### src/rtl/usb_pkg.sv
// usb_pkg: definitions shared by the full-speed bit-stuffing NRZI transmitter.
//   state_t       transmitter FSM states
//   SYNC_PATTERN  raw SYNC field, sent LSB-first (seven 0s then a 1)
//   line_t        {dp, dm} line-state encodings (J, K, SE0)
//   LEVEL_J       value of the NRZI level register that means J
//   level_line()  maps an NRZI level to its {dp, dm} line state
package usb_pkg;

  typedef enum logic [2:0] {
    IDLE  = 3'd0,
    SYNC  = 3'd1,
    DATA  = 3'd2,
    STUFF = 3'd3,
    EOP0  = 3'd4,
    EOP1  = 3'd5,
    EOPJ  = 3'd6
  } state_t;

  localparam logic [7:0] SYNC_PATTERN = 8'b1000_0000;

  typedef enum logic [1:0] {
    LINE_SE0 = 2'b00,
    LINE_K   = 2'b01,
    LINE_J   = 2'b10
  } line_t;

  localparam logic LEVEL_J = 1'b1;

  function automatic line_t level_line(input logic level);
    return (level == LEVEL_J) ? LINE_J : LINE_K;
  endfunction

endpackage

### src/rtl/usb_bitstuff_nrzi_tx_if.sv
// usb_bitstuff_nrzi_tx_if: bit-serial handshake between the upstream packet
// serializer (master) and the bit-stuffing NRZI transmitter (slave).
//   in_valid  serializer presents a packet bit
//   in_bit    packet bit, LSB-first as received
//   in_last   marks the final bit of the packet
//   in_ready  transmitter takes the bit on a rising clk edge when both high
interface usb_bitstuff_nrzi_tx_if;
  logic in_valid;
  logic in_bit;
  logic in_last;
  logic in_ready;

  modport master (output in_valid, output in_bit, output in_last, input in_ready);
  modport slave  (input in_valid, input in_bit, input in_last, output in_ready);
endinterface

### src/rtl/usb_nrzi_drv.sv
// usb_nrzi_drv: NRZI level register and registered full-speed line outputs.
//   clk, rst_b  clock, asynchronous active-low reset
//   raw         raw bit for this cycle: 0 toggles the level, 1 holds it
//   se0         drive SE0 this cycle; the NRZI level is left untouched
//   drive       transmitter active; when low the line idles at J with oe=0
//               and the level register returns to J
//   dp, dm, oe  registered line levels and transceiver output enable
//   level       current NRZI level (LEVEL_J means J), used by the FSM to
//               choose the raw bit that lands the line on J after SE0
module usb_nrzi_drv
  import usb_pkg::*;
(
  input  logic clk,
  input  logic rst_b,
  input  logic raw,
  input  logic se0,
  input  logic drive,
  output logic dp,
  output logic dm,
  output logic oe,
  output logic level
);

  logic level_next;

  assign level_next = raw ? level : ~level;

  always_ff @(posedge clk or negedge rst_b) begin
    if (!rst_b) begin
      level    <= LEVEL_J;
      {dp, dm} <= LINE_J;
      oe       <= 1'b0;
    end else if (!drive) begin
      level    <= LEVEL_J;
      {dp, dm} <= LINE_J;
      oe       <= 1'b0;
    end else if (se0) begin
      {dp, dm} <= LINE_SE0;
      oe       <= 1'b1;
    end else begin
      level    <= level_next;
      {dp, dm} <= level_line(level_next);
      oe       <= 1'b1;
    end
  end

endmodule

### src/rtl/usb_bitstuff_nrzi_tx.sv
// usb_bitstuff_nrzi_tx: full-speed USB transmit back end. Frames a bit-serial
// packet with SYNC and EOP, inserts a stuffed 0 after STUFF_LIMIT consecutive
// ones, and NRZI-encodes the result onto dp/dm. One bit time per clk cycle.
//   clk, rst_b  clock, asynchronous active-low reset
//   in_if       slave side of the in_valid/in_bit/in_last/in_ready handshake
//   dp, dm, oe  registered line levels and output enable
//   busy        high whenever the FSM is not IDLE
//   err         one-cycle pulse when the serializer underruns mid-packet
// The line is one cycle behind the FSM: the state of cycle t decides the raw
// bit, which the driver registers onto dp/dm at the end of that cycle.
module usb_bitstuff_nrzi_tx
  import usb_pkg::*;
#(
  parameter int STUFF_LIMIT = 6
) (
  input  logic                        clk,
  input  logic                        rst_b,
  usb_bitstuff_nrzi_tx_if.slave       in_if,
  output logic                        dp,
  output logic                        dm,
  output logic                        oe,
  output logic                        busy,
  output logic                        err
);

  localparam int ONES_W = $clog2(STUFF_LIMIT + 1);
  localparam logic [ONES_W-1:0] ONES_MAX = ONES_W'(STUFF_LIMIT);

  state_t            state_reg;
  logic [2:0]        sync_cnt_reg;
  logic [ONES_W-1:0] ones_reg;
  logic [ONES_W-1:0] ones_inc;
  logic              stuff_last_reg;
  logic              in_ready_reg;
  logic              busy_reg;
  logic              err_reg;
  logic              stuff_hit;

  logic raw;
  logic se0;
  logic drive;
  logic level;

  // Saturating increment keeps the counter inside 0..STUFF_LIMIT.
  assign ones_inc  = (ones_reg == ONES_MAX) ? ones_reg : ones_reg + ONES_W'(1);
  assign stuff_hit = in_if.in_bit && (ones_inc == ONES_MAX);

  assign in_if.in_ready = in_ready_reg;
  assign busy           = busy_reg;
  assign err            = err_reg;

  always_ff @(posedge clk or negedge rst_b) begin
    if (!rst_b) begin
      state_reg      <= IDLE;
      sync_cnt_reg   <= 3'd0;
      ones_reg       <= '0;
      stuff_last_reg <= 1'b0;
      in_ready_reg   <= 1'b0;
      busy_reg       <= 1'b0;
      err_reg        <= 1'b0;
    end else begin
      err_reg <= 1'b0;
      case (state_reg)
        IDLE: begin
          ones_reg       <= '0;
          sync_cnt_reg   <= 3'd0;
          stuff_last_reg <= 1'b0;
          if (in_if.in_valid) begin
            state_reg <= SYNC;
            busy_reg  <= 1'b1;
          end
        end

        SYNC: begin
          // SYNC bits feed the ones counter, so it leaves SYNC at 1.
          ones_reg     <= SYNC_PATTERN[sync_cnt_reg] ? ones_inc : '0;
          sync_cnt_reg <= sync_cnt_reg + 3'd1;
          if (sync_cnt_reg == 3'd7) begin
            state_reg    <= DATA;
            in_ready_reg <= 1'b1;
          end
        end

        DATA: begin
          if (in_if.in_valid) begin
            if (!in_if.in_bit || stuff_hit) begin
              ones_reg <= '0;
            end else begin
              ones_reg <= ones_inc;
            end
            if (stuff_hit) begin
              // The stuffed 0 always goes out, even after the last bit.
              state_reg      <= STUFF;
              stuff_last_reg <= in_if.in_last;
              in_ready_reg   <= 1'b0;
            end else if (in_if.in_last) begin
              state_reg    <= EOP0;
              in_ready_reg <= 1'b0;
            end
          end else begin
            // Underrun: abort the packet with an EOP.
            err_reg      <= 1'b1;
            state_reg    <= EOP0;
            in_ready_reg <= 1'b0;
          end
        end

        STUFF: begin
          if (stuff_last_reg) begin
            state_reg <= EOP0;
          end else begin
            state_reg    <= DATA;
            in_ready_reg <= 1'b1;
          end
        end

        EOP0: state_reg <= EOP1;
        EOP1: state_reg <= EOPJ;

        EOPJ: begin
          state_reg <= IDLE;
          busy_reg  <= 1'b0;
        end

        default: begin
          state_reg    <= IDLE;
          in_ready_reg <= 1'b0;
          busy_reg     <= 1'b0;
        end
      endcase
    end
  end

  // Raw bit / SE0 / drive request for the driver in the current state.
  always_comb begin
    raw   = 1'b1;
    se0   = 1'b0;
    drive = 1'b1;
    case (state_reg)
      IDLE:       drive = 1'b0;
      SYNC:       raw   = SYNC_PATTERN[sync_cnt_reg];
      // On underrun the abort cycle holds the line (raw 1) before SE0.
      DATA:       raw   = in_if.in_valid ? in_if.in_bit : 1'b1;
      STUFF:      raw   = 1'b0;
      EOP0, EOP1: se0   = 1'b1;
      // Hold if already at J, toggle if at K: either way the line ends on J.
      EOPJ:       raw   = (level == LEVEL_J);
      default:    drive = 1'b0;
    endcase
  end

  usb_nrzi_drv u_drv (
    .clk   (clk),
    .rst_b (rst_b),
    .raw   (raw),
    .se0   (se0),
    .drive (drive),
    .dp    (dp),
    .dm    (dm),
    .oe    (oe),
    .level (level)
  );

endmodule

### src/flat_wrapper.sv
// flat-port wrapper written by rule: the top's interface ports become plain ports
module usb_bitstuff_nrzi_tx_flat import usb_pkg::*;
#(
  parameter int STUFF_LIMIT = 6
)
  (clk, rst_b, dp, dm, oe, busy, err, in_if_in_valid, in_if_in_bit, in_if_in_last, in_if_in_ready);
  usb_bitstuff_nrzi_tx_if in_if_i ();
  input  logic clk;
  input  logic rst_b;
  output logic dp;
  output logic dm;
  output logic oe;
  output logic busy;
  output logic err;
  input wire logic [$bits(in_if_i.in_valid)-1:0] in_if_in_valid;
  input wire logic [$bits(in_if_i.in_bit)-1:0] in_if_in_bit;
  input wire logic [$bits(in_if_i.in_last)-1:0] in_if_in_last;
  output wire logic [$bits(in_if_i.in_ready)-1:0] in_if_in_ready;
  assign in_if_i.in_valid = in_if_in_valid;
  assign in_if_i.in_bit = in_if_in_bit;
  assign in_if_i.in_last = in_if_in_last;
  assign in_if_in_ready = in_if_i.in_ready;
  usb_bitstuff_nrzi_tx #(.STUFF_LIMIT(STUFF_LIMIT)) u_core (.clk(clk), .rst_b(rst_b), .in_if(in_if_i), .dp(dp), .dm(dm), .oe(oe), .busy(busy), .err(err));
endmodule
### config.mk
export PLATFORM = ihp-sg13g2
export DESIGN_NAME = usb_bitstuff_nrzi_tx_flat
export DESIGN_NICKNAME = d
export VERILOG_FILES = /design/src/rtl/usb_pkg.sv /design/src/rtl/usb_bitstuff_nrzi_tx_if.sv /design/src/rtl/usb_nrzi_drv.sv /design/src/rtl/usb_bitstuff_nrzi_tx.sv /design/src/flat_wrapper.sv
export SDC_FILE = /design/constraint.sdc
export NUM_CORES = 1
export LEC_CHECK = 0
export BUFFER_PORTS_ARGS = -buffer_cell sg13g2_buf_2
export CAP_MARGIN = 0
export CORE_AREA = 35 35 98 101
export CTS_BUF_LIST = sg13g2_buf_2 sg13g2_buf_4 sg13g2_buf_8
export DETAILED_ROUTE_END_ITERATION = 6
export DIE_AREA = 0 0 133 136
export HOLD_SLACK_MARGIN = 0.1
export PLACE_DENSITY_LB_ADDON = 0.08
export SLEW_MARGIN = 20
export SYNTH_ARGS = -nofsm -noshare
export SYNTH_HDL_FRONTEND = slang
export SYNTH_SLANG_ARGS = --single-unit
### constraint.sdc
create_clock -name clk -period 0.9 [get_ports clk]
set_input_delay 0.09 -clock clk [delete_from_list [all_inputs] [get_ports clk]]
set_output_delay 0.09 -clock clk [all_outputs]
set_load 0.02 [all_outputs]
### Word-level counts from Yosys, hierarchy flattened

Memory sizes are Yosys's and may differ from the RTL's.
Cells that the tools add are included.

| word-level totals | value |
|---|---|
| flip-flop bits (word level) | 17 |
| bits in read-only memories | 8 |
| bits of input ports | 5 |
| output and inout port bits | 6 |
| memories | 1 |

Memory list:

| memory | depth | bits a word | read ports | clocked after memory_dff | write ports | line | text |
|---|---|---|---|---|---|---|---|
| (no name shown) | 8 | 1 | 1 | 0 | 0 | usb_bitstuff_nrzi_tx.sv:76 | `ones_reg <= SYNC_PATTERN[sync_cnt_reg] ? ones_inc : '0;` |

| operators by class | value |
|---|---|
| $add $sub $neg | 2 |
| order comparisons | 1 |
| eq/ne operators | 16 |
| muxes and demuxes | 40 |
| bitwise operators | 3 |
| reduce and logical (&&, ||, !) cells | 16 |

Operator list:

| operator | count |
|---|---|
| 3-bit two-way mux | 10 |
| 1-bit two-way mux | 22 |
| 3-bit == test (second input constant) | 6 |
| 3-bit one-hot mux with 6 select lines | 1 |
| 3-bit one-hot mux with 3 select lines | 1 |
| 2-bit inequality test (second input constant) | 4 |
| 1-bit one-hot mux with 4 select lines | 2 |
| 3-bit by 1-bit adder with 3-bit output (second input constant) | 2 |
| 3-bit by 2-bit == test with 1-bit output (second input constant) | 2 |
| 3-bit one-hot mux with 2 select lines | 1 |
| 3-bit AND reduction | 2 |
| 6-bit OR reduction | 1 |
| 5-bit OR reduction | 1 |
| 3-bit by 4-bit less-than comparator with 1-bit output (second input constant) | 1 |
| 2-bit by 1-bit inequality test with 1-bit output (second input constant) | 2 |
| 4-bit by 3-bit inequality test with 1-bit output (second input constant) | 1 |
| 1-bit one-hot mux with 2 select lines | 2 |
| 2-bit AND reduction | 2 |
| 4-bit AND reduction | 1 |
| 2-bit nonzero test | 2 |
| 4-bit OR reduction | 1 |
| 3-bit by 1-bit == test with 1-bit output (second input constant) | 1 |
| 3-bit zero test | 1 |
| 1-bit inverter | 3 |
| 6 further kinds | 6 |

### Logic depth before layout (Yosys ltp)

Gate-level depths: netlist of run 1.

| depth | value |
|---|---|
| depth after elaboration | 8 |
| depth in mapped cells | 6 |
| depth with buffers taken out | 4 |

### Hierarchy

From an unflattened synthesis of run 1, not the netlist that was laid out.

| second synthesis, totals | value |
|---|---|
| cells, all modules | 120 |
| area, all modules | 1,767.2 um^2 |

By module, submodules not included:

| module | times used | cells each | area an instance (um^2) |
|---|---|---|---|
| usb_bitstuff_nrzi_tx | 1 | 106 | 1,485.9 |
| usb_nrzi_drv | 1 | 14 | 281.2 |

### Worst setup path before layout of run 1

No wires, ideal clock.

| timing path | value |
|---|---|
| path type | register to register |
| start point | register u_core.ones_reg[1] |
| end point | register u_core.state_reg[1] |
| library setup time | 0.117 ns |
| arrival | 0.795 ns |
| data required time | 0.783 ns |
| setup slack | -0.012 ns |
| cell stages (with the launch flop) | 5 |
| period minus slack after synthesis | 0.912 ns |
| cell sequence | dfrbpq_1 > xor2_1 > nand4_1 > a221oi_1 > a21o_1 |

| between the ends | value |
|---|---|
| longest elaborated chain between the ends | 7 |
| elaborated cells on any way between the ends | 10 |
| classes of those cells | add/sub (1); eq/ne (3); mux (4); reduce/logical (2) |

RTL lines:

| element | line | text |
|---|---|---|
| start, declared | usb_bitstuff_nrzi_tx.sv:31 | `logic [ONES_W-1:0] ones_reg;` |
| start signal, assigned | usb_bitstuff_nrzi_tx.sv:76 |  |
| start signal, assigned | usb_bitstuff_nrzi_tx.sv:89 | `ones_reg <= ones_inc;` |
| 3-bit by 1-bit adder with 3-bit output or 3-bit == test (tied branches) | usb_bitstuff_nrzi_tx.sv:45 | `assign ones_inc = (ones_reg == ONES_MAX) ? ones_reg : ones_reg + ONES_W'(1);` |
| 3-bit two-way mux (*) | usb_bitstuff_nrzi_tx.sv:45 |  |
| 3-bit == test (*) | usb_bitstuff_nrzi_tx.sv:46 | `assign stuff_hit = in_if.in_bit && (ones_inc == ONES_MAX);` |
| 1-bit logical AND (*) | usb_bitstuff_nrzi_tx.sv:46 |  |
| 3-bit two-way mux | usb_bitstuff_nrzi_tx.sv:91 | `if (stuff_hit) begin` |
| 3-bit two-way mux | usb_bitstuff_nrzi_tx.sv:85 | `if (in_if.in_valid) begin` |
| 3-bit one-hot mux with 6 select lines | usb_bitstuff_nrzi_tx.sv:63 | `case (state_reg)` |
| end signal, assigned | usb_bitstuff_nrzi_tx.sv:69 | `state_reg <= SYNC;` |
| end signal, assigned | usb_bitstuff_nrzi_tx.sv:93 | `state_reg <= STUFF;` |
| end signal, assigned | usb_bitstuff_nrzi_tx.sv:97 | `state_reg <= EOP0;` |
| end, declared | usb_bitstuff_nrzi_tx.sv:29 | `state_t state_reg;` |

Every way passes the cells marked *; elsewhere a longest branch is shown, timed or not.
A chain may end at the register's enable or synchronous reset.

### Worst setup path after layout of run 1

| timing path | value |
|---|---|
| start point | register u_core.state_reg[0] |
| end point | register u_core.ones_reg[0] |

| between the ends | value |
|---|---|
| longest elaborated chain between the ends | 3 |
| elaborated cells on any way between the ends | 7 |
| classes of those cells | eq/ne (3); mux (1); reduce/logical (3) |

RTL lines:

| element | line | text |
|---|---|---|
| start signal, assigned | usb_bitstuff_nrzi_tx.sv:54 | `state_reg <= IDLE;` |
| start signal, assigned | usb_bitstuff_nrzi_tx.sv:69 |  |
| start signal, assigned | usb_bitstuff_nrzi_tx.sv:79 | `state_reg <= DATA;` |
| 3-bit by 2-bit == test with 1-bit output (tied with other cells) | usb_bitstuff_nrzi_tx.sv:63 |  |
| 2-bit inequality test (no line) or 3-bit nonzero test (tied branches) | -- |  |
| 2-bit AND reduction (no line) | -- |  |

Several ways; a longest one is shown, not always the timed one.

==> results.cfg, run 1 <==
[outcome]
status = finished with violations
violated_checks = negative setup slack

[worst_hold_path]
worst_hold_path.num_cells = 4
hold_path.startpoint = in_if_in_last
hold_path.class = input port to flip-flop
holdPathEnd = u_core.stuff_last_reg

[routing]
route.detailed.wl_per_inst_um = 21.9
detail_route.drc_violations = 0
detail_route.iter0.violations = 51
post_drt_via_cell_ratio = 6.09
final_antenna_net_count = 0
detail_route.wirelength_mm = 4.10
detailedRoute.firstPassIterationCount = 4
dr_total_vias = 1138

[global_route]
grt_start_max_net_pins = 9
grt_pass1_wl_mm = 6.30
gr-usage-all-layers = 0.0308
grt_antenna_before_repair = 0
first_global_vias = 1090
grt-ovfl-total = 0

[setup_path]
critical_path_class = flip-flop to flip-flop
worst-r2r-setup-slack_ns = -0.05
crit_arrival_ns = 1.03
worstRegToRegCells = 4
worstSetupEndpointType = flip-flop
regToRegStartpoint = u_core.state_reg[0]
setup.worst_path.start_class = flip-flop
path_max_fanout = 7
crit_required_ns = 0.99
r2r-end = u_core.ones_reg[0]

[die]
dieWidth_um = 133
num_rows = 16
tap-cell-count = 0
io_pins = 11
core_region_area_mm2 = 0.00380
fp.dieArea_mm2 = 0.0181
start_util = 0.521
die-height_um = 136

[cts]
htree_num_levels = 2
clock_path_buffers = 2
worstSkewPairLatency_ns = 0.20
cts_tree = done
cts-buffers-inserted = 5
cts.clk_slew.worst_paths_ns = 0.06
numClockSinks = 17
cts_root_buf = buf_2

[yosys]
synth.ff_latch_count = 17
ys_seq_area_frac = 0.421
synth.cell_area_mm2 = 0.00198
netlist.area_leader.share = 0.421
synth_cell_type_count = 30
syn_area_per_cell_um2 = 14.6
synth_ff_type = dfrbpq_1
synthCells = 136
yosys.area.top_type = dfrbpq_1
ys_warn_count = 1
synthesis.nets = 141
synthTopCellsByArea = dfrbpq_1 42%, o21ai_1 6.4%, a21oi_1 5.0%

[pwr]
power_per_cell_area_mw_per_mm2 = 1380
worst_ir_drop_on_vdd_mv = 12.8
p_leak_uw = 0.0964

[placed_design]
preCtsSetupSlack_ns = -0.0148
place_hpwl_mm = 3.04
globalplace.congestion = 0.482
placed_cells = 170
port_buffers = 10

[timing]
worst-slew-pin-transition_ns = 0.177
worst_slack_ns = -0.0465
max_slew_margin = 0.930
finalHoldViolations = 0
final_setup_skew_ns = 0.00976
final.min_clock_period_ns = 0.947
min_period_over_period = 1.05
fanout_violations = 0
final-setup-viol-count = 8
finalMaxSlewViolations = 0
timing.setup.tns_ns = -0.230
rsz_0062_raised_after_global_routing = yes
worst_hold_slack_across_all_endpoints_ns = 0.169
max_clk_rate_ghz = 1.06

[layout]
register_area_um2 = 844
nets = 191
drive_above_1_share = 0.182
multi_input_area_um2 = 987
area_growth_syn_to_layout_pct = 19.6
final-instance-count-excl-fill = 187
n_antenna_cell = 0
filler_cell_count = 224
finalCoreUtilization = 0.623

[job]
maxCapViolations = 0
[layout by cell type, fill, tap and decap left out, types with 6 or more instances in the layout]
| cell type | n |
|---|---|
| nor2_1 | 7 |
| dfrbpq_2 | 6 |
| inv_1 | 14 |
| dfrbpq_1 | 11 |
| nor3_1 | 6 |
| buf_2 | 20 |
| o21ai_1 | 14 |
| a22oi_1 | 8 |
| nand2_1 | 11 |
| buf_1 | 33 |
| a21oi_1 | 10 |
[layer usage]
layer	up-vias	GRT usage	wire, um
Metal1	589	-	-
Metal2	528	0.0733	2140
Metal3	21	0.0522	1840
Metal4	0	0	117
Metal5	-	0	0
[cell type report]
cell class	count	share of cell area
inverters	12	0.0284
clock inverters	3	0.00690
clock buffers	5	0.0192
multi-input cells	100	0.417
repair buffers	50	0.172
flip-flops and latches	17	0.356
[power breakdown]
group | total, uW | internal (uW) | switching [uW]
Clock | 307 | 120 | 186
Sequential | 1560 | 1420 | 138
Combinational | 1390 | 578 | 816
Total | 3260 | 2120 | 1140
[stage by stage]
step,total power [uW],cell area [um2]
after global routing,3440,2370
final,3260,2370
after detailed placement,2840,2190
after floorplan,2480,1980
after CTS,3170,2310
after global placement,2810,2190
[what timing repair did]
item	4_1_cts	5_1_grt
cloned	0	0
resized for setup	5	6
pin swaps	4	8
hold endpoints to repair	3	0
hold buffers	2	0
endpoints found under the setup margin	8	12
setup buffers	2	6
[how the worst max path moves through the flow]
| stage | startpoint | end | slack (ns) | cells past startpoint |
|---|---|---|---|---|
| 6_report | u_core.state_reg[0] | u_core.ones_reg[0] | -0.05 | 4 |
| 5_1_grt | u_core.ones_reg[1] | u_core.stuff_last_reg | -0.12 | 5 |
| 4_1_cts | u_core.ones_reg[0] | u_core.state_reg[0] | -0.02 | 4 |
| 3_5_place_dp | u_core.state_reg[1] | u_core.ones_reg[2] | -0.01 | 5 |
| 3_3_place_gp | u_core.ones_reg[0] | u_core.state_reg[0] | 0.0003 | 4 |
| 2_1_floorplan | u_core.ones_reg[0] | u_core.state_reg[1] | 0.03 | 4 |
[worst max-delay path: stages (launching register included)]
cell,delay [ns]
dfrbpq_2,0.24
and4_2,0.23
a22oi_1,0.11
nor4_1,0.15
a21o_1,0.10
[Yosys cell counts (3+ instances only)]
cell type and n:
nand4_1 3, a22oi_1 8, nor3_1 7, a21o_1 4, nor2b_1 4, and2_1 5, nor2_1 9, nor4_1 3
inv_1 11, dfrbpq_1 17, a21oi_1 11, o21ai_1 14, nand2_1 11, nand2b_1 4, nand3_1 5
[logic make-up (layout without fill, tap and decap cells)]
family,count (synthesis),count (layout),share of synthesized area
flops,17,17,0.421
compound gates,39,39,0.199
buf+inv,19,70,0.0926
simple gates,58,58,0.262
xor+xnor,1,1,0.00733
mux,2,2,0.0183
No activity file was read; power rests on OpenSTA's default activity.
==> run 2, diff against run 1 <==
--- a/config.mk
+++ b/config.mk
@@ -13,6 +13,7 @@
 export DIE_AREA = 0 0 133 136
 export HOLD_SLACK_MARGIN = 0.1
 export PLACE_DENSITY_LB_ADDON = 0.08
+export SKIP_CTS_REPAIR_TIMING = 1
 export SLEW_MARGIN = 20
 export SYNTH_ARGS = -nofsm -noshare
 export SYNTH_HDL_FRONTEND = slang
==> constraint.sdc (replaced) <==
create_clock -name clk -period 1.1 [get_ports clk]
set_input_delay 0.11 -clock clk [delete_from_list [all_inputs] [get_ports clk]]
set_output_delay 0.11 -clock clk [all_outputs]
set_load 0.02 [all_outputs]
==> run 2 against run 1 <==
  * The flow now finishes without violations
  * Register-to-register slack improved by 0.12 ns
  * Via count decreased by 7.6%
  * Sequential power decreased by 17%
  * Global-route usage decreased by 0.17 points
  * Clock skew increased by 0.0022 ns
  * Maximum frequency decreased by 7.9%
  * First-iteration DRC count increased by 25%
  * Final area decreased by 8.4%
  * Combinational power decreased by 30%
  * Critical endpoint is now u_core.state_reg[0]
  * Largest power group unchanged
==> results.cfg, run 2 (synthesis gave the netlist of run 1 again) <==
[outcome]
status = completed

[routing]
route.detailed.wl_per_inst_um = 22.5
detailedRoute.firstPassIterationCount = 4
metal3WireLength_mm = 1.69
final_antenna_net_count = 0
detail_route.drc_violations = 0
metal2_length_mm = 1.90
post_drt_via_cell_ratio = 6.34
dr_total_vias = 1052
detail_route.iter0.violations = 64
detail_route.wirelength_mm = 3.74
routed-wl-metal4_um = 146

[global_route]
grt_pass1_wl_mm = 5.92
grt-ovfl-total = 0
first_global_vias = 1030
gr-usage-all-layers = 0.0291
grt_antenna_before_repair = 0
grt_start_max_net_pins = 9

[pwr]
p_leak_uw = 0.112
worst_ir_drop_on_vdd_mv = 7.39
total_power_uw = 2500
power_per_cell_area_mw_per_mm2 = 1150

[layout]
layout_common_cells = 17 x buf_1, 16 x buf_2, 15 x dfrbpq_1
nets = 170
drive_above_1_share = 0.120
area_growth_syn_to_layout_pct = 9.53
mostFrequentLayoutCell = buf_1
n_antenna_cell = 0
filler_cell_count = 218

[timing]
finalMaxSlewViolations = 0
final.min_clock_period_ns = 1.03
final-setup-viol-count = 0
rsz_0062_raised_after_global_routing = no
max_slew_margin = 0.925
timing.setup.tns_ns = 0
fanout_violations = 0
finalHoldViolations = 0
worst-slew-pin-transition_ns = 0.189
final_setup_skew_ns = 0.0119
min_period_over_period = 0.934
max_clk_rate_ghz = 0.973

[job]
maxCapViolations = 0

[cts]
cts_tree = done
cts.clk_slew.worst_paths_ns = 0.07
cts-buffers-inserted = 5
cts_root_buf = buf_2
numClockSinks = 17
htree_num_levels = 2
worstSkewPairLatency_ns = 0.20
clock_path_buffers = 2

[setup_path]
path_max_fanout = 8
critical_path.max_stage_delay_ns = 0.24
worstSetupEndpointType = flip-flop
setup.worst_path.start_class = flip-flop
crit_arrival_ns = 1.09
timing.critical_path.max_delay_family = flip-flops
path_buf_inv = 1
critical_path.cell_chain = xor2_1 -> buf_1 -> a21oi_1 -> mux2_1 -> a22oi_1
timing.critical_path.slowest_stage_cell = dfrbpq_2
critical_path_class = flip-flop to flip-flop
crit_required_ns = 1.16

[die]
die-height_um = 136
num_rows = 16
tap-cell-count = 0
core_region_area_mm2 = 0.00380
dieWidth_um = 133
io_pins = 11
start_util = 0.521
fp.dieArea_mm2 = 0.0181

[placed_design]
place_hpwl_mm = 2.85
globalplace.congestion = 0.467
port_buffers = 10

[worst_hold_path]
hold_path.class = input port to asynchronous set/reset pin
## run 2: changes by cell type in the layout (fill, tap and decap cells not counted), moves of 2 or more
cell / delta
buf_1: -16
buf_2: -4
dfrbpq_1: +4
dfrbpq_2: -4
nor2_1: +2
nor2_2: -2
## run 2: stage by stage
| step | hold WS [ns] | instance area (um2) | std cells | setup slack, ns | utilization |
|---|---|---|---|---|---|
| after floorplan | 0.168 | 1980 | 136 | 0.188 | - |
| final | 0.134 | 2170 | 166 | 0.0722 | 0.570 |
| after detailed placement | 0.300 | 2060 | 154 | 0.0376 | 0.543 |
| after global routing | 0.123 | 2170 | 166 | 0.0198 | 0.570 |
| after CTS | 0.0940 | 2130 | 162 | 0.000255 | 0.559 |
| after global placement | 0.293 | 2060 | 154 | 0.0624 | 0.543 |
## run 2: worst paths after layout
path                               startpoint                      to  slack (ns)  cells after the start
min in group clk                in_if_in_last   u_core.stuff_last_reg        0.21                      4
min                                     rst_b      u_core.ones_reg[2]        0.13                      1
max in group asynchronous               rst_b  u_core.sync_cnt_reg[2]        0.74                      2
max reg2reg                u_core.ones_reg[1]     u_core.state_reg[0]        0.07                      5
min reg2reg                       u_core.busy             u_core.busy        0.32                      2
max                        u_core.ones_reg[1]     u_core.state_reg[0]        0.07                      5
## run 2: where the power goes
group	switching [uW]	total, uW	internal, uW
registers	137	1290	1150
clock network	151	250	98.5
logic	585	967	382
total	873	2500	1630
## run 2: routing by layer
layer	share of wire	up-vias	GRT usage
Metal1	-	549	-
Metal2	0.51	474	0.0697
Metal3	0.45	29	0.0485
Metal4	0.039	0	0.000507
Metal5	0	-	0
## run 2: layout make-up
class / instances / area [um2] / area share
sequential: 17 / 836 / 0.386
multi-input combinational: 100 / 963 / 0.444
clock inverter: 3 / 16.3 / 0.00753
clock buffer: 5 / 45.4 / 0.0209
timing repair buffer: 29 / 240 / 0.110
inverter: 12 / 67.1 / 0.0310
## run 2: worst reg2reg max path, stage delays in order (launching register included)
cell and delay [ns]:
dfrbpq_2 0.24, xor2_1 0.19, buf_1 0.13, a21oi_1 0.09, mux2_1 0.15, a22oi_1 0.10
==> run 3, diff against run 2 <==
--- a/config.mk
+++ b/config.mk
@@ -9,6 +9,7 @@
 export CAP_MARGIN = 0
 export CORE_AREA = 35 35 98 101
 export CTS_BUF_LIST = sg13g2_buf_2 sg13g2_buf_4 sg13g2_buf_8
+export CTS_CLUSTER_SIZE = 7
 export DETAILED_ROUTE_END_ITERATION = 6
 export DIE_AREA = 0 0 133 136
 export HOLD_SLACK_MARGIN = 0.1
==> constraint.sdc (replaced) <==
create_clock -name clk -period 1 [get_ports clk]
set_input_delay 0.1 -clock clk [delete_from_list [all_inputs] [get_ports clk]]
set_output_delay 0.1 -clock clk [all_outputs]
set_load 0.02 [all_outputs]
==> run 3 against run 2 <==
  * Cell count unchanged
  * Worst hold slack better by 0.054 ns
  * Sequential cell count stayed put
  * Critical path depth decreased by 1
  * Die area stayed put
  * Clock skew decreased by 0.0031 ns
  * Combinational power increased by 11%
  * Critical path type unchanged
  * Clock-buffer cell count did not move
  * Highest routed layer unchanged
  * Final area increased by 0.84%
  * Worst setup slack lost 0.028 ns
  * Global-route usage decreased by 0.15 points
==> results.cfg, run 3 (synthesis gave the netlist of run 1 again) <==
[cts]
cts.clk_slew.worst_paths_ns = 0.06
clock_path_buffers = 2
cts-buffers-inserted = 5
cts_tree = done
numClockSinks = 17
htree_num_levels = 2
worstSkewPairLatency_ns = 0.20
cts_root_buf = buf_2

[layout]
layout_common_cells = 17 x buf_2, 15 x buf_1, 14 x inv_1, 14 x o21ai_1, 13 x dfrbpq_1
register_area_um2 = 840
final-instance-count-excl-fill = 166
multi_input_area_um2 = 967
mostFrequentLayoutCell = buf_2
finalCoreUtilization = 0.575
area_growth_syn_to_layout_pct = 10.4
n_antenna_cell = 0
nets = 170
filler_cell_count = 220
drive_above_1_share = 0.151

[die]
tap-cell-count = 0
die-height_um = 136
io_pins = 11
core_region_area_mm2 = 0.00380
start_util = 0.521
num_rows = 16
fp.dieArea_mm2 = 0.0181
dieWidth_um = 133

[setup_path]
crit_arrival_ns = 1.02
path_buf_inv = 0
regToRegStartpoint = u_core.ones_reg[0]
critical_path.cell_chain = xor2_1 -> a21oi_1 -> mux2_1 -> a22oi_1
critical_path_class = flip-flop to flip-flop
setup.worst_path.start_class = flip-flop
timing.critical_path.max_delay_family = compound AO/OA/AOI/OAI gates
critical_path.max_stage_delay_ns = 0.20
r2r-end = u_core.state_reg[0]
timing.critical_path.slowest_stage_cell = dfrbpq_2
crit_required_ns = 1.06
worst-r2r-setup-slack_ns = 0.04
worstRegToRegCells = 4
path_max_fanout = 5
worstSetupEndpointType = flip-flop

[routing]
final_antenna_net_count = 0
detail_route.drc_violations = 0
metal2_length_mm = 1.78
dr_total_vias = 1043
detail_route.iter0.violations = 31
post_drt_via_cell_ratio = 6.28
detailedRoute.firstPassIterationCount = 4
metal3WireLength_mm = 1.67
topmost_layer_with_routed_signal_wires = Metal4
detail_route.wirelength_mm = 3.66
route.detailed.wl_per_inst_um = 22.0
routed-wl-metal4_um = 203

[pwr]
power_per_cell_area_mw_per_mm2 = 1250
p_leak_uw = 0.110
worst_ir_drop_on_vdd_mv = 6.05

[timing]
final.min_clock_period_ns = 0.956
timing.setup.tns_ns = 0
rsz_0062_raised_after_global_routing = no
worst-slew-pin-transition_ns = 0.252
min_period_over_period = 0.956
max_slew_margin = 0.900
max_clk_rate_ghz = 1.05
finalMaxSlewViolations = 0
fanout_violations = 0
finalHoldViolations = 0
worst_slack_ns = 0.0439
final_setup_skew_ns = 0.00886
final-setup-viol-count = 0

[global_route]
gr-usage-all-layers = 0.0275
grt-ovfl-total = 0
grt_pass1_wl_mm = 5.56
first_global_vias = 954
grt_antenna_before_repair = 0
grt_start_max_net_pins = 9

[outcome]
status = completed

[worst_hold_path]
worst_hold_path.num_cells = 4
hold_path.class = input port to flip-flop
holdPathEnd = u_core.stuff_last_reg
hold_path.startpoint = in_if_in_last

[placed_design]
placed_cells = 155
place_hpwl_mm = 2.79
port_buffers = 10
globalplace.congestion = 0.467
preCtsSetupSlack_ns = 0.0559

[job]
maxCapViolations = 0
[run 3: cell count changes in the layout (fill, tap and decap cells not counted)]
cell           previous run  this run
buf_2                    16        17
dfrbpq_2                  2         4
buf_1                    17        15
and4_1                    1         0
dlygate4sd3_1             1         2
dfrbpq_1                 15        13
or2_1                     2         1
and4_2                    0         1
or2_2                     0         1
[run 3: area by class of cell]
type / count / share of cell area
flip-flops and latches: 17 / 0.384
multi-input cells: 100 / 0.442
clock inverters: 3 / 0.00747
clock buffers: 5 / 0.0207
repair buffers: 29 / 0.115
inverters: 12 / 0.0307
[run 3: worst register-to-register path: cells and delay by family, from the launching register on]
family	cells	stage delay, ns
flops	1	0.20
xor+xnor	1	0.20
compound gates	2	0.27
mux	1	0.16
[run 3: how the worst max path moves through the flow]
| stage | from | endpoint | slack (ns) | cells past startpoint |
|---|---|---|---|---|
| 3_3_place_gp | u_core.state_reg[0] | u_core.ones_reg[0] | 0.08 | 4 |
| 4_1_cts | u_core.state_reg[0] | u_core.ones_reg[2] | 0.04 | 4 |
| 3_5_place_dp | u_core.state_reg[0] | u_core.ones_reg[2] | 0.06 | 4 |
| 5_1_grt | u_core.ones_reg[0] | u_core.state_reg[0] | 0.002 | 4 |
| 2_1_floorplan | u_core.ones_reg[1] | u_core.state_reg[1] | 0.09 | 4 |
| 6_report | u_core.ones_reg[0] | u_core.state_reg[0] | 0.04 | 4 |
[run 3: metrics by stage]
step / power, uW / hold slack (ns) / area (um2)
final: 2740 / 0.188 / 2190
after global routing: 2900 / 0.188 / 2190
after CTS: 2720 / 0.0842 / 2140
after detailed placement: 2460 / 0.290 / 2070
after global placement: 2450 / 0.292 / 2070
after floorplan: 2230 / 0.158 / 1980
[run 3: where the power goes]
part / internal (uW) / total [uW] / switching, uW
combinational: 420 / 1070 / 648
sequential: 1270 / 1400 / 131
clock: 108 / 270 / 161
[run 3: layer usage]
| metal | up-vias | GRT usage |
|---|---|---|
| Metal2 | 458 | 0.0687 |
| Metal4 | 0 | 0 |
| Metal3 | 38 | 0.0442 |
| Metal5 | - | 0 |
| Metal1 | 547 | - |
